<file path="src/rtl/regfile_write_queue.sv">
// regfile_write_queue
// Write-side front end for the 4x8 dual-port register file. Accepted writes
// sit in a small in-order queue and are drained one at a time with a
// setup / strobe / hold sequence on the active-low, latch-type write enable.
// Both read ports are forwarded from the queue so a pending write is never
// hidden behind a stale register-file value.
//
// Drain FSM
//   state    | meaning
//   ---------+----------------------------------------------------------
//   S_IDLE   | queue empty, wr_en_n high
//   S_SETUP  | address/data driven to the file, wr_en_n high
//   S_STROBE | wr_en_n low for exactly one cycle
//   S_HOLD   | wr_en_n high, address/data held; head pops at the end

module regfile_write_queue #(
    parameter int DEPTH = 2
) (
    input  logic                    clk,
    input  logic                    reset,
    input  logic                    in_valid,
    output logic                    in_ready,
    input  logic [1:0]              in_addr,
    input  logic [7:0]              in_data,
    output logic                    wr_en_n,
    output logic [1:0]              wr_addr,
    output logic [7:0]              wr_data,
    input  logic [1:0]              rdL_addr,
    input  logic [7:0]              rdL_file,
    output logic [7:0]              rdL_data,
    output logic                    rdL_fwd,
    input  logic [1:0]              rdR_addr,
    input  logic [7:0]              rdR_file,
    output logic [7:0]              rdR_data,
    output logic                    rdR_fwd,
    output logic [$clog2(DEPTH):0]  count,
    output logic                    busy
);

    localparam int PW = $clog2(DEPTH);
    localparam int CW = PW + 1;

    typedef enum logic [1:0] {
        S_IDLE   = 2'd0,
        S_SETUP  = 2'd1,
        S_STROBE = 2'd2,
        S_HOLD   = 2'd3
    } state_t;

    state_t          state_q, state_d;
    logic [1:0]      mem_addr_q [DEPTH];
    logic [7:0]      mem_data_q [DEPTH];
    logic [PW-1:0]   head_q, tail_q, head_nxt;
    logic [CW-1:0]   count_q, count_d;
    logic            wr_en_n_q, wr_en_n_d;
    logic [1:0]      wr_addr_q, wr_addr_d;
    logic [7:0]      wr_data_q, wr_data_d;
    logic            push, pop;
    logic [PW-1:0]   idx_l, idx_r;

    assign in_ready = (count_q < CW'(DEPTH));
    assign push     = in_valid && in_ready;
    assign head_nxt = head_q + PW'(1);

    assign wr_en_n = wr_en_n_q;
    assign wr_addr = wr_addr_q;
    assign wr_data = wr_data_q;
    assign count   = count_q;
    assign busy    = (count_q != '0) || (state_q != S_IDLE);

    // Occupancy: a simultaneous push and pop leaves the count unchanged.
    always_comb begin
        count_d = count_q;
        case ({push, pop})
            2'b10:   count_d = count_q + CW'(1);
            2'b01:   count_d = count_q - CW'(1);
            default: count_d = count_q;
        endcase
    end

    // Queue storage and pointers; pointers wrap naturally since DEPTH is a power of two.
    always_ff @(posedge clk or posedge reset) begin
        if (reset) begin
            head_q  <= '0;
            tail_q  <= '0;
            count_q <= '0;
            for (int i = 0; i < DEPTH; i++) begin
                mem_addr_q[i] <= '0;
                mem_data_q[i] <= '0;
            end
        end else begin
            if (push) begin
                mem_addr_q[tail_q] <= in_addr;
                mem_data_q[tail_q] <= in_data;
                tail_q             <= tail_q + PW'(1);
            end
            if (pop) begin
                head_q <= head_nxt;
            end
            count_q <= count_d;
        end
    end

    // Drain FSM next state. When the queue is empty at the decision point but a
    // write is being accepted on that same edge, the new entry is loaded straight
    // from the input so the write still gets a full SETUP without an idle cycle.
    always_comb begin
        state_d   = state_q;
        wr_en_n_d = 1'b1;
        wr_addr_d = wr_addr_q;
        wr_data_d = wr_data_q;
        pop       = 1'b0;
        case (state_q)
            S_IDLE: begin
                if (count_q != '0) begin
                    state_d   = S_SETUP;
                    wr_addr_d = mem_addr_q[head_q];
                    wr_data_d = mem_data_q[head_q];
                end else if (push) begin
                    state_d   = S_SETUP;
                    wr_addr_d = in_addr;
                    wr_data_d = in_data;
                end
            end
            S_SETUP: begin
                state_d   = S_STROBE;
                wr_en_n_d = 1'b0;
            end
            S_STROBE: begin
                state_d = S_HOLD;
            end
            S_HOLD: begin
                pop = 1'b1;
                if (count_q > CW'(1)) begin
                    state_d   = S_SETUP;
                    wr_addr_d = mem_addr_q[head_nxt];
                    wr_data_d = mem_data_q[head_nxt];
                end else if (push) begin
                    state_d   = S_SETUP;
                    wr_addr_d = in_addr;
                    wr_data_d = in_data;
                end else begin
                    state_d = S_IDLE;
                end
            end
            default: begin
                state_d = S_IDLE;
            end
        endcase
    end

    // Drain FSM state and registered register-file drive.
    always_ff @(posedge clk or posedge reset) begin
        if (reset) begin
            state_q   <= S_IDLE;
            wr_en_n_q <= 1'b1;
            wr_addr_q <= '0;
            wr_data_q <= '0;
        end else begin
            state_q   <= state_d;
            wr_en_n_q <= wr_en_n_d;
            wr_addr_q <= wr_addr_d;
            wr_data_q <= wr_data_d;
        end
    end

    // Left port forwarding: scan oldest to youngest so the youngest match wins.
    always_comb begin
        rdL_data = rdL_file;
        rdL_fwd  = 1'b0;
        idx_l    = head_q;
        for (int i = 0; i < DEPTH; i++) begin
            idx_l = head_q + PW'(i);
            if ((CW'(i) < count_q) && (mem_addr_q[idx_l] == rdL_addr)) begin
                rdL_data = mem_data_q[idx_l];
                rdL_fwd  = 1'b1;
            end
        end
    end

    // Right port forwarding, identical to the left port.
    always_comb begin
        rdR_data = rdR_file;
        rdR_fwd  = 1'b0;
        idx_r    = head_q;
        for (int i = 0; i < DEPTH; i++) begin
            idx_r = head_q + PW'(i);
            if ((CW'(i) < count_q) && (mem_addr_q[idx_r] == rdR_addr)) begin
                rdR_data = mem_data_q[idx_r];
                rdR_fwd  = 1'b1;
            end
        end
    end

endmodule
</file>
<file path="config.mk">
export PLATFORM = asap7
export DESIGN_NAME = regfile_write_queue
export DESIGN_NICKNAME = d
export VERILOG_FILES = /design/src/rtl/regfile_write_queue.sv
export SDC_FILE = /design/constraint.sdc
export NUM_CORES = 1
export LEC_CHECK = 0
export BUFFER_PORTS_ARGS = -buffer_cell BUFx2_ASAP7_75t_R
export CAP_MARGIN = 20
export CORE_MARGIN = 2.5
export CORE_UTILIZATION = 57
export CORNER = BC
export DETAILED_ROUTE_END_ITERATION = 10
export GPL_TIMING_DRIVEN = 0
export PLACE_DENSITY = 0.87
export REMOVE_ABC_BUFFERS = 1
export SLEW_MARGIN = 30
export SYNTH_ARGS = -nofsm -noshare
export SYNTH_HDL_FRONTEND = slang
export SYNTH_SLANG_ARGS = --single-unit
export TNS_END_PERCENT = 5
</file>
<file path="constraint.sdc">
# times in ps, capacitances in fF
create_clock -name clk -period 300 [get_ports clk]
set_clock_uncertainty 20 [all_clocks]
set_input_delay 60 -clock clk [delete_from_list [all_inputs] [get_ports clk]]
set_output_delay 60 -clock clk [all_outputs]
set_load 1 [all_outputs]
</file>
# Word-level counts from Yosys, hierarchy flattened
# Cells that the tools add are included.
dict set report word_totals {
  input_bits 33
  elab_cells 90
  out_inout_bits 33
  regBits 37
}
dict set report op_classes {
  n_bitwise 3
  order_cmp 8
  addsub 4
  mux 42
  n_reduce_logical 12
  eq_ne 10
}
# op count
set ops {}
lappend ops {{2-to-1 mux 8 bit} 14}
lappend ops {{2-to-1 mux 2 bit} 12}
lappend ops {{bitwise mux 16 bit} 1}
lappend ops {{one-hot mux 8 bit (2 select lines)} 1}
lappend ops {{demux 8 bit (select 1 bit)} 1}
lappend ops {{== test 2 bit} 4}
lappend ops {{2-to-1 mux 1 bit} 8}
lappend ops {{one-hot mux 2 bit (2 select lines)} 2}
lappend ops {{one-hot mux 2 bit (4 select lines)} 1}
lappend ops {{nonzero test 2 bit} 4}
lappend ops {{== test 2 bit, second input constant} 3}
lappend ops {{greater-or-equal comparator 2 bit, second input constant} 3}
lappend ops {{logical AND 1 bit} 6}
lappend ops {{NOT 1 -> 2 bit} 3}
lappend ops {{bitwise mux 4 bit} 1}
lappend ops {{== test 2 x 1 -> 1 bit, second input constant} 2}
lappend ops {{< comparator 1 x 2 -> 1 bit, first input constant} 2}
lappend ops {{!= test 3 bit, second input constant} 1}
lappend ops {{adder 1 bit, second input constant} 2}
lappend ops {{adder 2 x 1 -> 2 bit, second input constant} 1}
lappend ops {{demux 2 bit (select 1 bit)} 1}
lappend ops {{> comparator 2 x 1 -> 1 bit, second input constant} 1}
lappend ops {{logical NOT 2 bit} 1}
lappend ops {{< comparator 2 x 1 -> 1 bit, second input constant} 1}
lappend ops {{other kinds (3)} 3}

# Depth between registers and ports, before layout
# Gate-level depths: netlist (run 1).
dict set report logic_depth {
  word_depth 8
  mapped_depth 8
  depth_no_buf 6
}

# Least setup slack after synthesis (run 1)
# No wires, ideal clock.
dict set report synth_timing {
  kind {reg2out}
  startpoint {register head_q}
  endpoint {output rdL_data[3]}
  arrival_ps 198.4
  stages_incl_launch_ff 8
  path_buffers 1
  setup_slack_ps 21.6
  required_time_ps 220.0
  path_cell_list {DFFASRHQNx1 BUFx6f AND2x4 AO21x1 OR3x2 AOI21x1 OA31x2 OA211x2}
}
dict set report synth_between {
  elab_chain_cells 8
  word_cells_on_any_way 21
  classes_between {1 x add/sub; 2 x eq/ne; 14 x mux; 2 x bitwise; 2 x reduce/logical}
}
# item line
set synth_rtl {}
lappend synth_rtl {{start: declaration} 53} ;# logic [PW-1:0] head_q, tail_q, head_nxt;
lappend synth_rtl {{start signal: assignment} 98} ;# head_q <= head_nxt;
lappend synth_rtl {{adder 1 bit / NOT 1 -> 2 bit (equally long branches)} {173, 174, 175}}
lappend synth_rtl {{NOT 1 -> 2 bit (not written as such) / 2-to-1 mux 2 bit (equally long branches)} {174, 175}}
lappend synth_rtl {{2-to-1 mux 2 bit (not written as such) (2 in a row)} 174} ;# if ((CW'(i) < count_q) && (mem_addr_q[idx_l] == rdL_addr)) begin
lappend synth_rtl {{2-to-1 mux 2 bit (not written as such) / == test 2 bit (equally long branches)} 174}
lappend synth_rtl {{== test 2 bit / logical AND 1 bit (equally long branches)} 174}
lappend synth_rtl {{logical AND 1 bit / 2-to-1 mux 8 bit (equally long branches)} 174}
lappend synth_rtl {{2-to-1 mux 8 bit *} 174}
lappend synth_rtl {{end: declaration} 30} ;# output logic [7:0] rdL_data,
# Mark *: on every way between the ends. The rest lies on a longest branch, timed or not. The select of a mux whose other input is x is not followed.

# Worst setup path in the final report (run 1)
dict set report layout_timing {
  startpoint {register head_q}
  endpoint {output rdR_data[4]}
}
dict set report layout_between {
  elab_chain_cells 8
  word_cells_on_any_way 21
  classes_between {1 x add/sub; 2 x eq/ne; 14 x mux; 2 x bitwise; 2 x reduce/logical}
}
# item line
set layout_rtl {}
lappend layout_rtl {{adder 1 bit / NOT 1 -> 2 bit (equally long branches)} {187, 188, 189}}
lappend layout_rtl {{NOT 1 -> 2 bit (not written as such) / 2-to-1 mux 2 bit (equally long branches)} {188, 189}}
lappend layout_rtl {{2-to-1 mux 2 bit (not written as such) (2 in a row)} 188} ;# if ((CW'(i) < count_q) && (mem_addr_q[idx_r] == rdR_addr)) begin
lappend layout_rtl {{2-to-1 mux 2 bit (not written as such) / == test 2 bit (equally long branches)} 188}
lappend layout_rtl {{== test 2 bit / logical AND 1 bit (equally long branches)} 188}
lappend layout_rtl {{logical AND 1 bit / 2-to-1 mux 8 bit (equally long branches)} 188}
lappend layout_rtl {{2-to-1 mux 8 bit *} 188}
lappend layout_rtl {{end: declaration} 34} ;# output logic [7:0] rdR_data,
# Marks and branches as above.

==> results of run 1 <==
## metal layers
metal,vias to the layer above,share of wire [%]
M5,0,3.7
M4,48,15
M7,-,0
M6,0,0
M3,367,47
M1,1388,-
M2,2032,34
## through the flow
step / hold slack [ps] / worst slack [ps] / power (mW) / setup TNS, ps
final: 9.55 / -55.2 / 2.11 / -920
after global placement: 19.0 / -98.6 / 1.77 / -1558
after CTS: 10.1 / -50.8 / 2.08 / -859
after detailed placement: 19.5 / -102 / 1.79 / -1617
after floorplan: 18.0 / -49.8 / 1.51 / -705
after global routing: 8.23 / -60.9 / 2.19 / -1046
## worst max-delay path by stage
stage | cells past startpoint | from | endpoint | slack (ps)
finish | 9 | head_q | rdR_data[4] | -55
global route | 9 | head_q | rdL_data[2] | -61
floorplan | 6 | head_q | rdL_data[0] | -50
global placement | 7 | head_q | rdR_data[7] | -99
detailed placement | 7 | head_q | rdR_data[0] | -102
CTS | 9 | head_q | rdR_data[4] | -51
## cells in the final DEF, fill, tap and decap left out, types with 4 or more instances in the layout
cell / synthesis / routed
AOI21x1_ASAP7_75t_R: 9 / 9
AND3x1_ASAP7_75t_R: 7 / 5
XNOR2x2_ASAP7_75t_R: 7 / 7
OA211x2_ASAP7_75t_R: 16 / 16
TIEHIx1_ASAP7_75t_R: 1 / 37
BUFx6f_ASAP7_75t_R: 3 / 7
AO21x1_ASAP7_75t_R: 42 / 40
OR2x2_ASAP7_75t_R: 6 / 6
NOR2x1_ASAP7_75t_R: 17 / 17
INVx1_ASAP7_75t_R: 25 / 25
OA31x2_ASAP7_75t_R: 4 / 4
AO21x2_ASAP7_75t_R: 3 / 5
NAND2x1_ASAP7_75t_R: 53 / 52
OR3x1_ASAP7_75t_R: 6 / 6
DFFASRHQNx1_ASAP7_75t_R: 37 / 37
BUFx3_ASAP7_75t_R: 1 / 28
OA21x2_ASAP7_75t_R: 30 / 30
AND4x1_ASAP7_75t_R: 10 / 10
BUFx2_ASAP7_75t_R: 13 / 56
AND2x2_ASAP7_75t_R: 20 / 20
AO221x1_ASAP7_75t_R: 12 / 12
## report_power, final
| group | switching, mW | internal, mW | total, mW |
|---|---|---|---|
| combinational | 0.717 | 0.815 | 1.53 |
| sequential | 0.105 | 0.334 | 0.439 |
| clock | 0.0615 | 0.0748 | 0.136 |
| total | 0.884 | 1.22 | 2.11 |
## sequential cells by signal, summed over array words and instances, names as in the netlist
name and count:
mem_data_q 16, wr_data 8, mem_addr_q 4, count 2, state_q 2, wr_addr 2
head_q 1, tail_q 1, wr_en_n 1
## logic make-up after synthesis
family | after synthesis | synth area share [%]
AND/OR/NAND/NOR | 125 | 26.5
buffers and inverters | 44 | 6.10
AO/OA/AOI/OAI | 124 | 31.3
other | 1 | 0.0995
XOR/XNOR | 11 | 4.08
flip-flops | 37 | 31.9
## final cells by class
| cell class | count | area [sq um] | area share [%] |
|---|---|---|---|
| clock buffer | 8 | 0.948 | 1.73 |
| tap | 62 | 1.81 | 3.30 |
| multi-input combinational | 261 | 27.5 | 50.2 |
| inverter | 27 | 1.24 | 2.26 |
| tie | 37 | 1.62 | 2.96 |
| timing repair buffer | 89 | 7.63 | 13.9 |
| sequential | 37 | 14.0 | 25.6 |
## what timing repair did
item                                    in CTS  in global routing
setup buffers                               22                  0
gates cloned                                 1                  0
pin swaps                                   12                  8
hold buffers                                 0                  0
resized for setup                           18                  8
endpoints found under the setup margin      18                 18
==> flow_summary.html, run 1 <==
<table>
<tr><th>Metric</th><th>Value</th></tr>
<tr><th colspan="2">Global route</th></tr>
<tr><td>M4 track demand over resource in global routing</td><td>between 2 and 2.5%</td></tr>
<tr><td>Overall global routing resource usage</td><td>between 7 and 8%</td></tr>
<tr><td>M2 Track Usage GR</td><td>16.5%</td></tr>
<tr><td>First-pass GRT wire length</td><td>between 1500 and 2000 microns</td></tr>
<tr><td>Largest net degree at the start of global routing</td><td>22</td></tr>
<tr><td>Grt ovf</td><td>0</td></tr>
<tr><td>Most Used Layer, Global Route</td><td>M2</td></tr>
<tr><td>Vias in the first global route</td><td>roughly 3400</td></tr>
<tr><td>Global-route track usage on M3</td><td>14.2%</td></tr>
<tr><th colspan="2">Floorplanning</th></tr>
<tr><td>Full die area</td><td>190 sq um</td></tr>
<tr><td>Die span in y</td><td>roughly 14 microns</td></tr>
<tr><td># IOs</td><td>66</td></tr>
<tr><td>Total number of placement rows</td><td>31</td></tr>
<tr><td>Floorplan Core Area</td><td>72.8 sq um</td></tr>
<tr><td>Initial standard-cell utilization of the core</td><td>about three fifths</td></tr>
<tr><td>Die boundary width</td><td>between 10 and 15 microns</td></tr>
<tr><th colspan="2">Route</th></tr>
<tr><td>Routed length on M2</td><td>400 microns</td></tr>
<tr><td>Detailed-routed wire length on M4</td><td>170 microns</td></tr>
<tr><td>Detailed-route wire length per cell</td><td>approximately 2.2 microns</td></tr>
<tr><td>Post-detailed-route via-to-cell ratio</td><td>roughly 7.4</td></tr>
<tr><td>Number of nets with antenna violations after detailed routing</td><td>0</td></tr>
<tr><td>Total Routed Length</td><td>around 1200 microns</td></tr>
<tr><td>Vias after detailed routing</td><td>3835</td></tr>
<tr><td>Number of DRC markers after the initial detailed-route iteration</td><td>115</td></tr>
<tr><td>M3 layer wire length in the routed design</td><td>around 550 microns</td></tr>
<tr><td>Number of design rule violations left after detail routing</td><td>0</td></tr>
<tr><td>First-pass iteration count of the detailed router</td><td>4</td></tr>
<tr><th colspan="2">Setup path</th></tr>
<tr><td>Reg2reg end</td><td>wr_data[2]</td></tr>
<tr><td>Critical setup path kind</td><td>flip-flop to output port</td></tr>
<tr><td>Cell type with the highest occurrence count on the critical path</td><td>BUFx3_ASAP7_75t_R</td></tr>
<tr><td>Launch instance of the worst register-to-register path</td><td>head_q</td></tr>
<tr><td>Critical path data required time</td><td>between 200 and 250 ps</td></tr>
<tr><td>Longest individual stage delay on the worst path</td><td>about 57 ps</td></tr>
<tr><td>Logic depth of the worst register-to-register path</td><td>10</td></tr>
<tr><td>Endpoint arrival time on the critical path</td><td>approximately 280 ps</td></tr>
<tr><td>Buf/Inv on CP</td><td>3</td></tr>
<tr><td>Critical path's top delay family</td><td>flip-flops</td></tr>
<tr><td>Chain of cells forming the critical path</td><td>BUFx3 -&gt; AND2x2 -&gt; AO21x2 -&gt; XOR2x2 -&gt; BUFx6f -&gt; AND4x1 -&gt; AO21x1 -&gt; OA21x2 -&gt; BUFx3</td></tr>
<tr><td>Crit start category</td><td>flip-flop</td></tr>
<tr><td>Slowest cell on crit path</td><td>DFFASRHQNx1_ASAP7_75t_R</td></tr>
<tr><td>Maximum fanout along the worst path</td><td>6</td></tr>
<tr><td>Register-to-register path setup slack</td><td>around 34 ps</td></tr>
<tr><td>Worst Setup End Kind</td><td>output port</td></tr>
<tr><th colspan="2">Final layout</th></tr>
<tr><td>Proportion of layout cells with a drive suffix above 1</td><td>43.4%</td></tr>
<tr><td>Final std cell area, no fill</td><td>54.7 sq um</td></tr>
<tr><td>Post-layout nets</td><td>around 490</td></tr>
<tr><td>Number of diodes added for antenna fixing</td><td>0</td></tr>
<tr><td>Fill cell total of the finished layout</td><td>373</td></tr>
<tr><td>Final cell utilization of the core</td><td>between 70% and 80%</td></tr>
<tr><td>Area delta synth-&gt;final</td><td>24.5%</td></tr>
<tr><td>Non-filler instance count after layout</td><td>~520</td></tr>
<tr><th colspan="2">Logic synthesis</th></tr>
<tr><td>Top cells by instance count after synthesis</td><td>53 x NAND2x1_ASAP7_75t_R, 42 x AO21x1_ASAP7_75t_R, 37 x DFFASRHQNx1_ASAP7_75t_R</td></tr>
<tr><td>Netlist Area Pre-Place</td><td>about 44 sq um</td></tr>
<tr><td>Post-synthesis sequential element count</td><td>37</td></tr>
<tr><td>Flip-flop cell with the highest count after synthesis</td><td>DFFASRHQNx1_ASAP7_75t_R</td></tr>
<tr><td>Area share of the largest cell type after synthesis</td><td>between 30% and 40%</td></tr>
<tr><td>Proportion of synthesized chip area in sequential cells</td><td>a little under a third</td></tr>
<tr><td>Cell types with the largest area share after synthesis</td><td>DFFASRHQNx1_ASAP7_75t_R 32%, NAND2x1_ASAP7_75t_R 11%, AO21x1_ASAP7_75t_R 8.4%</td></tr>
<tr><td>Mapped Avg Cell Area</td><td>between 0.1 and 0.15 sq um</td></tr>
<tr><td>Ys async rst share</td><td>100%</td></tr>
<tr><td>Gate Count Post-Synth</td><td>342</td></tr>
<tr><td>Warnings, synthesis</td><td>1</td></tr>
<tr><td>Post-synthesis cell type count</td><td>33</td></tr>
<tr><td>Top-count cell post-synth</td><td>NAND2x1_ASAP7_75t_R</td></tr>
<tr><td>Largest area contributor in the netlist</td><td>DFFASRHQNx1_ASAP7_75t_R</td></tr>
<tr><th colspan="2">Clock network</th></tr>
<tr><td>Worst-path clk slew</td><td>26 ps</td></tr>
<tr><td>Count of H-tree levels built during CTS</td><td>2</td></tr>
<tr><td>Clock latency of the later-clocked register in the worst-skew pair</td><td>just under 40 ps</td></tr>
<tr><td>Clock net sink count</td><td>37</td></tr>
<tr><td>Clock tree from TritonCTS</td><td>done</td></tr>
<tr><td>CTS Buf Count</td><td>5</td></tr>
<tr><td>CTS root buf</td><td>BUFx2_ASAP7_75t_R</td></tr>
<tr><td>Maximum count of clock buffers along a single path</td><td>2</td></tr>
<tr><th colspan="2">Timing</th></tr>
<tr><td>Shortest period the worst path allows</td><td>roughly 360 ps</td></tr>
<tr><td>Worst slew margin</td><td>56.0%</td></tr>
<tr><td>Post-route fraction of the period consumed by the critical path</td><td>118%</td></tr>
<tr><td>Post-route setup slack</td><td>-55.2 ps</td></tr>
<tr><td>Max Clock Freq</td><td>2.81 GHz</td></tr>
<tr><td>Final Hold Fails</td><td>0</td></tr>
<tr><td>Setup repair after global routing missed its margin</td><td>true</td></tr>
<tr><td>Worst Tran Pin Value</td><td>about 140 ps</td></tr>
<tr><td>Endpoints failing setup</td><td>18</td></tr>
<tr><td>Number of pins exceeding their max-slew limit in the final report</td><td>0</td></tr>
<tr><th colspan="2">Placed design</th></tr>
<tr><td>HPWL after detailed placement</td><td>about 840 microns</td></tr>
<tr><td>Placer Congestion</td><td>0.566</td></tr>
<tr><td>Placement-stage cell area</td><td>51.0 sq um</td></tr>
<tr><td>Count of buffers from port buffering</td><td>65</td></tr>
<tr><td>DP Cell Count</td><td>490</td></tr>
<tr><th colspan="2">Worst hold path</th></tr>
<tr><td>Class of the tightest hold or removal check</td><td>input port to asynchronous set/reset pin</td></tr>
<tr><th colspan="2">Outcome</th></tr>
<tr><td>Result of the run</td><td>finished with violations</td></tr>
<tr><td>Violations in the final reports</td><td>setup timing</td></tr>
<tr><th colspan="2">Pwr</th></tr>
<tr><td>Cell Pwr Density</td><td>38500 nW/um^2</td></tr>
<tr><td>Largest vdd supply drop</td><td>a little over 9 mV</td></tr>
<tr><td>Lkg Pwr</td><td>~31 nW</td></tr>
<tr><th colspan="2">Run</th></tr>
<tr><td># Max-Cap Violations</td><td>0</td></tr>
</table>
Power figures use the tool's default switching activity.
==> run 2, diff against run 1 <==
--- a/config.mk
+++ b/config.mk
@@ -8,11 +8,11 @@
 export BUFFER_PORTS_ARGS = -buffer_cell BUFx2_ASAP7_75t_R
 export CAP_MARGIN = 20
 export CORE_MARGIN = 2.5
-export CORE_UTILIZATION = 57
+export CORE_UTILIZATION = 25
 export CORNER = BC
 export DETAILED_ROUTE_END_ITERATION = 10
 export GPL_TIMING_DRIVEN = 0
-export PLACE_DENSITY = 0.87
+export PLACE_DENSITY = 0.48
 export REMOVE_ABC_BUFFERS = 1
 export SLEW_MARGIN = 30
 export SYNTH_ARGS = -nofsm -noshare
==> flow_summary.html, run 2 (same netlist as run 1, synthesis figures left out) <==
<table>
<tr><th>Metric</th><th>Value</th></tr>
<tr><th colspan="2">Outcome</th></tr>
<tr><td>Result of the run</td><td>finished with violations</td></tr>
<tr><td>Violations in the final reports</td><td>setup timing</td></tr>
<tr><th colspan="2">Global route</th></tr>
<tr><td>First-pass GRT wire length</td><td>1930 microns (+6.2%)</td></tr>
<tr><td>Grt ovf</td><td>0 (unchanged)</td></tr>
<tr><td>Vias in the first global route</td><td>3296 (-4.2%)</td></tr>
<tr><td>Largest net degree at the start of global routing</td><td>38 (+73%)</td></tr>
<tr><td>Overall global routing resource usage</td><td>4.57% (-2.7 points)</td></tr>
<tr><th colspan="2">Setup path</th></tr>
<tr><td>Crit start category</td><td>flip-flop</td></tr>
<tr><td>Critical path data required time</td><td>220 ps (about the same)</td></tr>
<tr><td>Critical setup path kind</td><td>flip-flop to output port</td></tr>
<tr><td>Reg2reg end</td><td>mem_data_q[15]</td></tr>
<tr><td>Launch instance of the worst register-to-register path</td><td>count[1]</td></tr>
<tr><td>Logic depth of the worst register-to-register path</td><td>3 (-7)</td></tr>
<tr><td>Worst Setup End Kind</td><td>output port</td></tr>
<tr><td>Register-to-register path setup slack</td><td>50 ps (+16 ps)</td></tr>
<tr><td>Maximum fanout along the worst path</td><td>7 (+1)</td></tr>
<tr><td>Endpoint arrival time on the critical path</td><td>262 ps (-13 ps)</td></tr>
<tr><th colspan="2">Floorplanning</th></tr>
<tr><td>Initial standard-cell utilization of the core</td><td>25.7% (-35 points)</td></tr>
<tr><td>Total number of placement rows</td><td>48 (+55%)</td></tr>
<tr><td>Floorplan Core Area</td><td>171 sq um (+130%)</td></tr>
<tr><td># IOs</td><td>66 (unchanged)</td></tr>
<tr><td>Die span in y</td><td>18.3 microns (+33%)</td></tr>
<tr><td>Full die area</td><td>333 sq um (+76%)</td></tr>
<tr><td>Die boundary width</td><td>18.3 microns (+33%)</td></tr>
<tr><th colspan="2">Placed design</th></tr>
<tr><td>Dpl ws</td><td>-105 ps (-3.04 ps)</td></tr>
<tr><td>HPWL after detailed placement</td><td>941 microns (+13%)</td></tr>
<tr><td>Count of buffers from port buffering</td><td>65 (unchanged)</td></tr>
<tr><td>Placer Congestion</td><td>0.524 (-7.4%)</td></tr>
<tr><th colspan="2">Timing</th></tr>
<tr><td>Endpoints failing setup</td><td>18 (unchanged)</td></tr>
<tr><td>Shortest period the worst path allows</td><td>342 ps (-13.5 ps)</td></tr>
<tr><td>Post-route setup slack</td><td>-41.8 ps (+13.5 ps)</td></tr>
<tr><td>Number of pins exceeding their max-slew limit in the final report</td><td>0 (unchanged)</td></tr>
<tr><td>Final Hold Fails</td><td>0 (unchanged)</td></tr>
<tr><td>Setup repair after global routing missed its margin</td><td>true</td></tr>
<tr><td>Post-route fraction of the period consumed by the critical path</td><td>114% (-4.5 points)</td></tr>
<tr><td>Worst Tran Pin Value</td><td>144 ps (+3.33 ps)</td></tr>
<tr><td>Max Clock Freq</td><td>2.93 GHz (+3.9%)</td></tr>
<tr><td>Worst slew margin</td><td>54.9% (-1.0 points)</td></tr>
<tr><th colspan="2">Worst hold path</th></tr>
<tr><td>Class of the tightest hold or removal check</td><td>input port to flip-flop</td></tr>
<tr><td>Hold_sp</td><td>in_data[3]</td></tr>
<tr><td>Hold-critical path endpoint</td><td>mem_data_q[3]</td></tr>
<tr><td>Hold Path Stages</td><td>2</td></tr>
<tr><th colspan="2">Run</th></tr>
<tr><td># Max-Cap Violations</td><td>0 (unchanged)</td></tr>
<tr><th colspan="2">Route</th></tr>
<tr><td>Total Routed Length</td><td>1280 microns (+9.4%)</td></tr>
<tr><td>Detailed-route wire length per cell</td><td>2.29 microns (+2.5%)</td></tr>
<tr><td>Number of DRC markers after the initial detailed-route iteration</td><td>90 (-22%)</td></tr>
<tr><td>Number of design rule violations left after detail routing</td><td>0 (unchanged)</td></tr>
<tr><td>Post-detailed-route via-to-cell ratio</td><td>6.59 (-10%)</td></tr>
<tr><td>Number of nets with antenna violations after detailed routing</td><td>0 (unchanged)</td></tr>
<tr><td>First-pass iteration count of the detailed router</td><td>4 (unchanged)</td></tr>
<tr><td>Vias after detailed routing</td><td>3663 (-4.5%)</td></tr>
<tr><th colspan="2">Clock network</th></tr>
<tr><td>Maximum count of clock buffers along a single path</td><td>2 (unchanged)</td></tr>
<tr><td>Worst-path clk slew</td><td>17 ps (-9 ps)</td></tr>
<tr><td>Clock latency of the later-clocked register in the worst-skew pair</td><td>42 ps (+3 ps)</td></tr>
<tr><td>Clock net sink count</td><td>37 (unchanged)</td></tr>
<tr><td>Count of H-tree levels built during CTS</td><td>2 (unchanged)</td></tr>
<tr><td>CTS root buf</td><td>BUFx4_ASAP7_75t_R</td></tr>
<tr><td>Clock tree from TritonCTS</td><td>done</td></tr>
<tr><td>Quantity of hold-fixing buffers added after cts</td><td>0 (unchanged)</td></tr>
<tr><td>CTS Buf Count</td><td>5 (unchanged)</td></tr>
<tr><th colspan="2">Pwr</th></tr>
<tr><td>Total Power Consumption</td><td>2.11 mW (+0.10%)</td></tr>
<tr><td>Lkg Pwr</td><td>31.7 nW (+1.2%)</td></tr>
<tr><td>Cell Pwr Density</td><td>37800 nW/um^2 (-1.7%)</td></tr>
<tr><td>Largest vdd supply drop</td><td>6.04 mV (-35%)</td></tr>
<tr><th colspan="2">Final layout</th></tr>
<tr><td>Post-layout nets</td><td>493 (+0.41%)</td></tr>
<tr><td>Number of diodes added for antenna fixing</td><td>0 (unchanged)</td></tr>
<tr><td>Proportion of layout cells with a drive suffix above 1</td><td>43.9% (+0.56 points)</td></tr>
<tr><td>Area delta synth-&gt;final</td><td>26.8%</td></tr>
<tr><td>Fill cell total of the finished layout</td><td>820 (+120%)</td></tr>
<tr><td>Most frequent cells in the layout</td><td>52 x NAND2x1_ASAP7_75t_R, 52 x BUFx2_ASAP7_75t_R, 40 x AO21x1_ASAP7_75t_R, 37 x DFFASRHQNx1_ASAP7_75t_R, 37 x TIEHIx1_ASAP7_75t_R</td></tr>
<tr><td>Largest Register</td><td>mem_data_q</td></tr>
<tr><td>Max FFs per register</td><td>16 (unchanged)</td></tr>
</table>
run 2: per-stage QoR:
stage,utilization [%],TNS (ps),hold WS [ps],instances,instance area [sq um]
5_1_grt,32.6,-841,10.7,556,55.7
3_5_place_dp,30.2,-1669,19.2,522,51.6
6_report,32.6,-681,13.1,556,55.7
4_1_cts,32.6,-690,12.8,556,55.7
2_1_floorplan,-,-705,18.0,361,44.1
3_3_place_gp,30.2,-1654,19.1,522,51.6
run 2: report_power, final:
part	switching [mW]	total, mW	internal, mW
logic	0.724	1.55	0.829
registers	0.100	0.436	0.335
clock network	0.0607	0.120	0.0591
run 2: layout make-up:
| class | count | area (sq um) | area share [%] |
|---|---|---|---|
| tap | 96 | 2.80 | 5.02 |
| tie | 37 | 1.62 | 2.90 |
| timing repair inverter | 1 | 0.0583 | 0.105 |
| multi-input combinational | 260 | 27.4 | 49.1 |
| timing repair buffer | 91 | 7.83 | 14.0 |
| clock buffer | 7 | 0.758 | 1.36 |
| sequential | 37 | 14.0 | 25.2 |
| inverter | 27 | 1.27 | 2.28 |
run 2: how the worst max path moves through the flow:
stage | from | to | depth (start not counted)
after floorplan | head_q | rdL_data[0] | 6
after global placement | head_q | rdR_data[7] | 7
after detailed placement | head_q | rdR_data[7] | 7
after CTS | head_q | rdL_data[4] | 9
after global routing | head_q | rdL_data[5] | 9
final | head_q | rdL_data[4] | 9
run 2: critical path, cell delays in order, from the launching register on:
cell                     delay [ps]
DFFASRHQNx1_ASAP7_75t_R          50
BUFx6f_ASAP7_75t_R               21
AND2x4_ASAP7_75t_R               15
AO21x2_ASAP7_75t_R               22
XOR2x2_ASAP7_75t_R               33
BUFx6f_ASAP7_75t_R               16
AND4x1_ASAP7_75t_R               23
AO21x1_ASAP7_75t_R               12
OA21x2_ASAP7_75t_R               15
BUFx3_ASAP7_75t_R                12
run 2: what timing repair did:
item,in CTS,in global routing
gates resized for setup,26,3
setup buffers,26,0
gates cloned,1,0
pin swaps,20,4
setup endpoints to repair,18,18
run 2: metal layers:
metal	GRT usage, %	routed length [microns]
M3	7.83	531
M5	1.69	55
M7	0	0
M6	0	1
M2	11.0	563
M4	1.84	123
==> run 3, diff against run 2 <==
--- a/config.mk
+++ b/config.mk
@@ -10,6 +10,7 @@
 export CORE_MARGIN = 2.5
 export CORE_UTILIZATION = 25
 export CORNER = BC
+export CTS_BUF_LIST = BUFx16f_ASAP7_75t_R
 export DETAILED_ROUTE_END_ITERATION = 10
 export GPL_TIMING_DRIVEN = 0
 export PLACE_DENSITY = 0.48
==> flow_summary.html, run 3 (same netlist as run 1, synthesis figures left out) <==
<table>
<tr><th>Metric</th><th>Value</th></tr>
<tr><th colspan="2">Clock network</th></tr>
<tr><td>Count of H-tree levels built during CTS</td><td>2 (unchanged)</td></tr>
<tr><td>CTS Buf Count</td><td>5 (unchanged)</td></tr>
<tr><td>Worst-path clk slew</td><td>8 ps (-9 ps)</td></tr>
<tr><td>Clock net sink count</td><td>37 (unchanged)</td></tr>
<tr><td>Maximum count of clock buffers along a single path</td><td>2 (unchanged)</td></tr>
<tr><td>Clock latency of the later-clocked register in the worst-skew pair</td><td>32 ps (-10 ps)</td></tr>
<tr><td>Quantity of hold-fixing buffers added after cts</td><td>0 (unchanged)</td></tr>
<tr><td>Clock tree from TritonCTS</td><td>done</td></tr>
<tr><td>CTS root buf</td><td>BUFx16f_ASAP7_75t_R</td></tr>
<tr><th colspan="2">Timing</th></tr>
<tr><td>Max Clock Freq</td><td>3.04 GHz (+3.7%)</td></tr>
<tr><td>Number of pins exceeding their max-slew limit in the final report</td><td>0 (unchanged)</td></tr>
<tr><td>Endpoints failing setup</td><td>18 (unchanged)</td></tr>
<tr><td>Worst Tran Pin Value</td><td>144 ps (-0.718 ps)</td></tr>
<tr><td>Post-route setup slack</td><td>-29.5 ps (+12.3 ps)</td></tr>
<tr><td>Worst hold slack across all endpoints</td><td>19.1 ps (+5.93 ps)</td></tr>
<tr><td>Final Hold Fails</td><td>0 (unchanged)</td></tr>
<tr><td>Setup repair after global routing missed its margin</td><td>true</td></tr>
<tr><td>Worst slew margin</td><td>55.1% (+0.22 points)</td></tr>
<tr><td>Shortest period the worst path allows</td><td>329 ps (-12.3 ps)</td></tr>
<tr><td>Post-route fraction of the period consumed by the critical path</td><td>110% (-4.1 points)</td></tr>
<tr><th colspan="2">Setup path</th></tr>
<tr><td>Crit start category</td><td>flip-flop</td></tr>
<tr><td>Longest individual stage delay on the worst path</td><td>47 ps (-2 ps)</td></tr>
<tr><td>Chain of cells forming the critical path</td><td>BUFx6f -&gt; AND2x4 -&gt; AO21x2 -&gt; XOR2x2 -&gt; BUFx6f -&gt; AND4x1 -&gt; AO21x1 -&gt; OA21x2 -&gt; BUFx3</td></tr>
<tr><td>Endpoint arrival time on the critical path</td><td>249 ps (-12 ps)</td></tr>
<tr><td>Cell type with the highest occurrence count on the critical path</td><td>BUFx6f_ASAP7_75t_R</td></tr>
<tr><td>Launch instance of the worst register-to-register path</td><td>count[1]</td></tr>
<tr><td>Worst Setup End Kind</td><td>output port</td></tr>
<tr><td>Logic depth of the worst register-to-register path</td><td>3 (unchanged)</td></tr>
<tr><td>Reg2reg end</td><td>mem_data_q[11]</td></tr>
<tr><td>Slowest cell on crit path</td><td>DFFASRHQNx1_ASAP7_75t_R</td></tr>
<tr><td>Critical path data required time</td><td>220 ps (about the same)</td></tr>
<tr><td>Critical setup path kind</td><td>flip-flop to output port</td></tr>
<tr><td>Maximum fanout along the worst path</td><td>7 (unchanged)</td></tr>
<tr><td>Register-to-register path setup slack</td><td>47 ps (-3 ps)</td></tr>
<tr><th colspan="2">Outcome</th></tr>
<tr><td>Violations in the final reports</td><td>setup timing</td></tr>
<tr><td>Result of the run</td><td>finished with violations</td></tr>
<tr><th colspan="2">Route</th></tr>
<tr><td>Detailed-route wire length per cell</td><td>2.32 microns (+1.2%)</td></tr>
<tr><td>Post-detailed-route via-to-cell ratio</td><td>6.56 (-0.45%)</td></tr>
<tr><td>Vias after detailed routing</td><td>3653 (-0.27%)</td></tr>
<tr><td>Number of DRC markers after the initial detailed-route iteration</td><td>78 (-13%)</td></tr>
<tr><td>Total Routed Length</td><td>1290 microns (+1.3%)</td></tr>
<tr><td>Number of nets with antenna violations after detailed routing</td><td>0 (unchanged)</td></tr>
<tr><td>Number of design rule violations left after detail routing</td><td>0 (unchanged)</td></tr>
<tr><td>First-pass iteration count of the detailed router</td><td>4 (unchanged)</td></tr>
<tr><th colspan="2">Pwr</th></tr>
<tr><td>Cell Pwr Density</td><td>39500 nW/um^2 (+4.4%)</td></tr>
<tr><td>Largest vdd supply drop</td><td>7.26 mV (+20%)</td></tr>
<tr><td>Total Power Consumption</td><td>2.25 mW (+6.8%)</td></tr>
<tr><td>Lkg Pwr</td><td>33.2 nW (+4.8%)</td></tr>
<tr><th colspan="2">Floorplanning</th></tr>
<tr><td>Initial standard-cell utilization of the core</td><td>25.7% (unchanged)</td></tr>
<tr><td>Die boundary width</td><td>18.3 microns (unchanged)</td></tr>
<tr><td>Floorplan Core Area</td><td>171 sq um (unchanged)</td></tr>
<tr><td># IOs</td><td>66 (unchanged)</td></tr>
<tr><td>Full die area</td><td>333 sq um (unchanged)</td></tr>
<tr><td>Total number of placement rows</td><td>48 (unchanged)</td></tr>
<tr><td>Die span in y</td><td>18.3 microns (unchanged)</td></tr>
<tr><th colspan="2">Final layout</th></tr>
<tr><td>Most frequent cells in the layout</td><td>50 x NAND2x1_ASAP7_75t_R, 50 x BUFx2_ASAP7_75t_R, 40 x AO21x1_ASAP7_75t_R, 37 x DFFASRHQNx1_ASAP7_75t_R, 37 x TIEHIx1_ASAP7_75t_R</td></tr>
<tr><td>Number of diodes added for antenna fixing</td><td>0 (unchanged)</td></tr>
<tr><td>Final cell utilization of the core</td><td>33.4% (+0.75 points)</td></tr>
<tr><td>Fill cell total of the finished layout</td><td>819 (-0.12%)</td></tr>
<tr><td>Area taken by flip-flops and latches</td><td>14.0 sq um (unchanged)</td></tr>
<tr><td>Combined area of the multi-input logic cells</td><td>27.5 sq um (+0.43%)</td></tr>
<tr><td>Proportion of layout cells with a drive suffix above 1</td><td>44.3% (+0.34 points)</td></tr>
<tr><td>Post-layout nets</td><td>494 (+0.20%)</td></tr>
<tr><td>Largest Register</td><td>mem_data_q</td></tr>
<tr><td>Max FFs per register</td><td>16 (unchanged)</td></tr>
<tr><td>Area delta synth-&gt;final</td><td>29.7%</td></tr>
<tr><th colspan="2">Run</th></tr>
<tr><td># Max-Cap Violations</td><td>0 (unchanged)</td></tr>
<tr><th colspan="2">Global route</th></tr>
<tr><td>First-pass GRT wire length</td><td>1940 microns (+0.73%)</td></tr>
<tr><td>M2 Track Usage GR</td><td>10.9% (-0.092 points)</td></tr>
<tr><td>Overall global routing resource usage</td><td>4.60% (+0.028 points)</td></tr>
<tr><td>Largest net degree at the start of global routing</td><td>38 (unchanged)</td></tr>
<tr><td>Most Used Layer, Global Route</td><td>M2</td></tr>
<tr><td>Grt ovf</td><td>0 (unchanged)</td></tr>
<tr><td>Global-route track usage on M3</td><td>8.00% (+0.17 points)</td></tr>
<tr><td>Vias in the first global route</td><td>3339 (+1.3%)</td></tr>
<tr><td>M4 track demand over resource in global routing</td><td>1.77% (-0.069 points)</td></tr>
<tr><th colspan="2">Worst hold path</th></tr>
<tr><td>Class of the tightest hold or removal check</td><td>flip-flop to flip-flop</td></tr>
<tr><td>Hold_sp</td><td>wr_addr[1]</td></tr>
<tr><td>Hold-critical path endpoint</td><td>wr_addr[1]</td></tr>
<tr><td>Hold Path Stages</td><td>1 (-1)</td></tr>
<tr><th colspan="2">Placed design</th></tr>
<tr><td>HPWL after detailed placement</td><td>941 microns (unchanged)</td></tr>
<tr><td>Count of buffers from port buffering</td><td>65 (unchanged)</td></tr>
<tr><td>Placer Congestion</td><td>0.524 (unchanged)</td></tr>
</table>
run 3: layout make-up:
| class | count | share of cell area, % |
|---|---|---|
| timing repair inverter | 1 | 0.102 |
| inverter | 27 | 2.22 |
| multi-input combinational | 260 | 48.2 |
| sequential | 37 | 24.6 |
| clock inverter | 2 | 0.179 |
| tie | 37 | 2.84 |
| timing repair buffer | 92 | 14.1 |
| clock buffer | 5 | 2.81 |
| tap | 96 | 4.91 |
run 3: per-stage QoR:
stage / setup WS [ps] / TNS, ps / instance area (sq um) / std cells
after global routing: -38.0 / -626 / 57.0 / 557
after floorplan: -49.8 / -705 / 44.1 / 361
after CTS: -31.3 / -495 / 56.6 / 554
final: -29.5 / -473 / 57.0 / 557
after global placement: -104 / -1654 / 51.6 / 522
after detailed placement: -105 / -1669 / 51.6 / 522
run 3: power by group:
part	internal (mW)	switching [mW]	leakage (nW)	total (mW)
logic	0.848	0.735	27.0	1.58
clock network	0.153	0.0778	1.68	0.231
registers	0.338	0.101	4.55	0.439
total	1.34	0.914	33.2	2.25
run 3: worst max path at each step:
stage | start | to | slack [ps]
after global placement | head_q | rdR_data[7] | -104
after CTS | head_q | rdL_data[3] | -31
after global routing | head_q | rdL_data[1] | -38
after detailed placement | head_q | rdR_data[7] | -105
after floorplan | head_q | rdL_data[0] | -50
final | head_q | rdL_data[4] | -29
run 3: metal layers:
layer / share of wire, % / up-vias / wire [microns]
M7: 0 / - / 0
M6: 0 / 0 / 0
M5: 4.5 / 0 / 58
M4: 8.9 / 33 / 115
M3: 42 / 194 / 547
M2: 44 / 2035 / 572
M1: - / 1391 / -
run 3: what timing repair did:
| item | 4_1_cts | 5_1_grt |
|---|---|---|
| endpoints found under the hold margin | 0 | 0 |
| setup buffers | 24 | 3 |
| gates resized for setup | 31 | 1 |
| cloned | 1 | 0 |
| endpoints found under the setup margin | 18 | 18 |
| pin swaps | 10 | 9 |
run 3: worst max-delay path, delay by kind of cell, from the launching register on:
family	cells	cell delay (ps)
AOI/OAI and AO/OA	3	49
buffers and inverters	3	48
DFF	1	47
and+or+nand+nor	2	38
xor gates and xnor gates	1	33
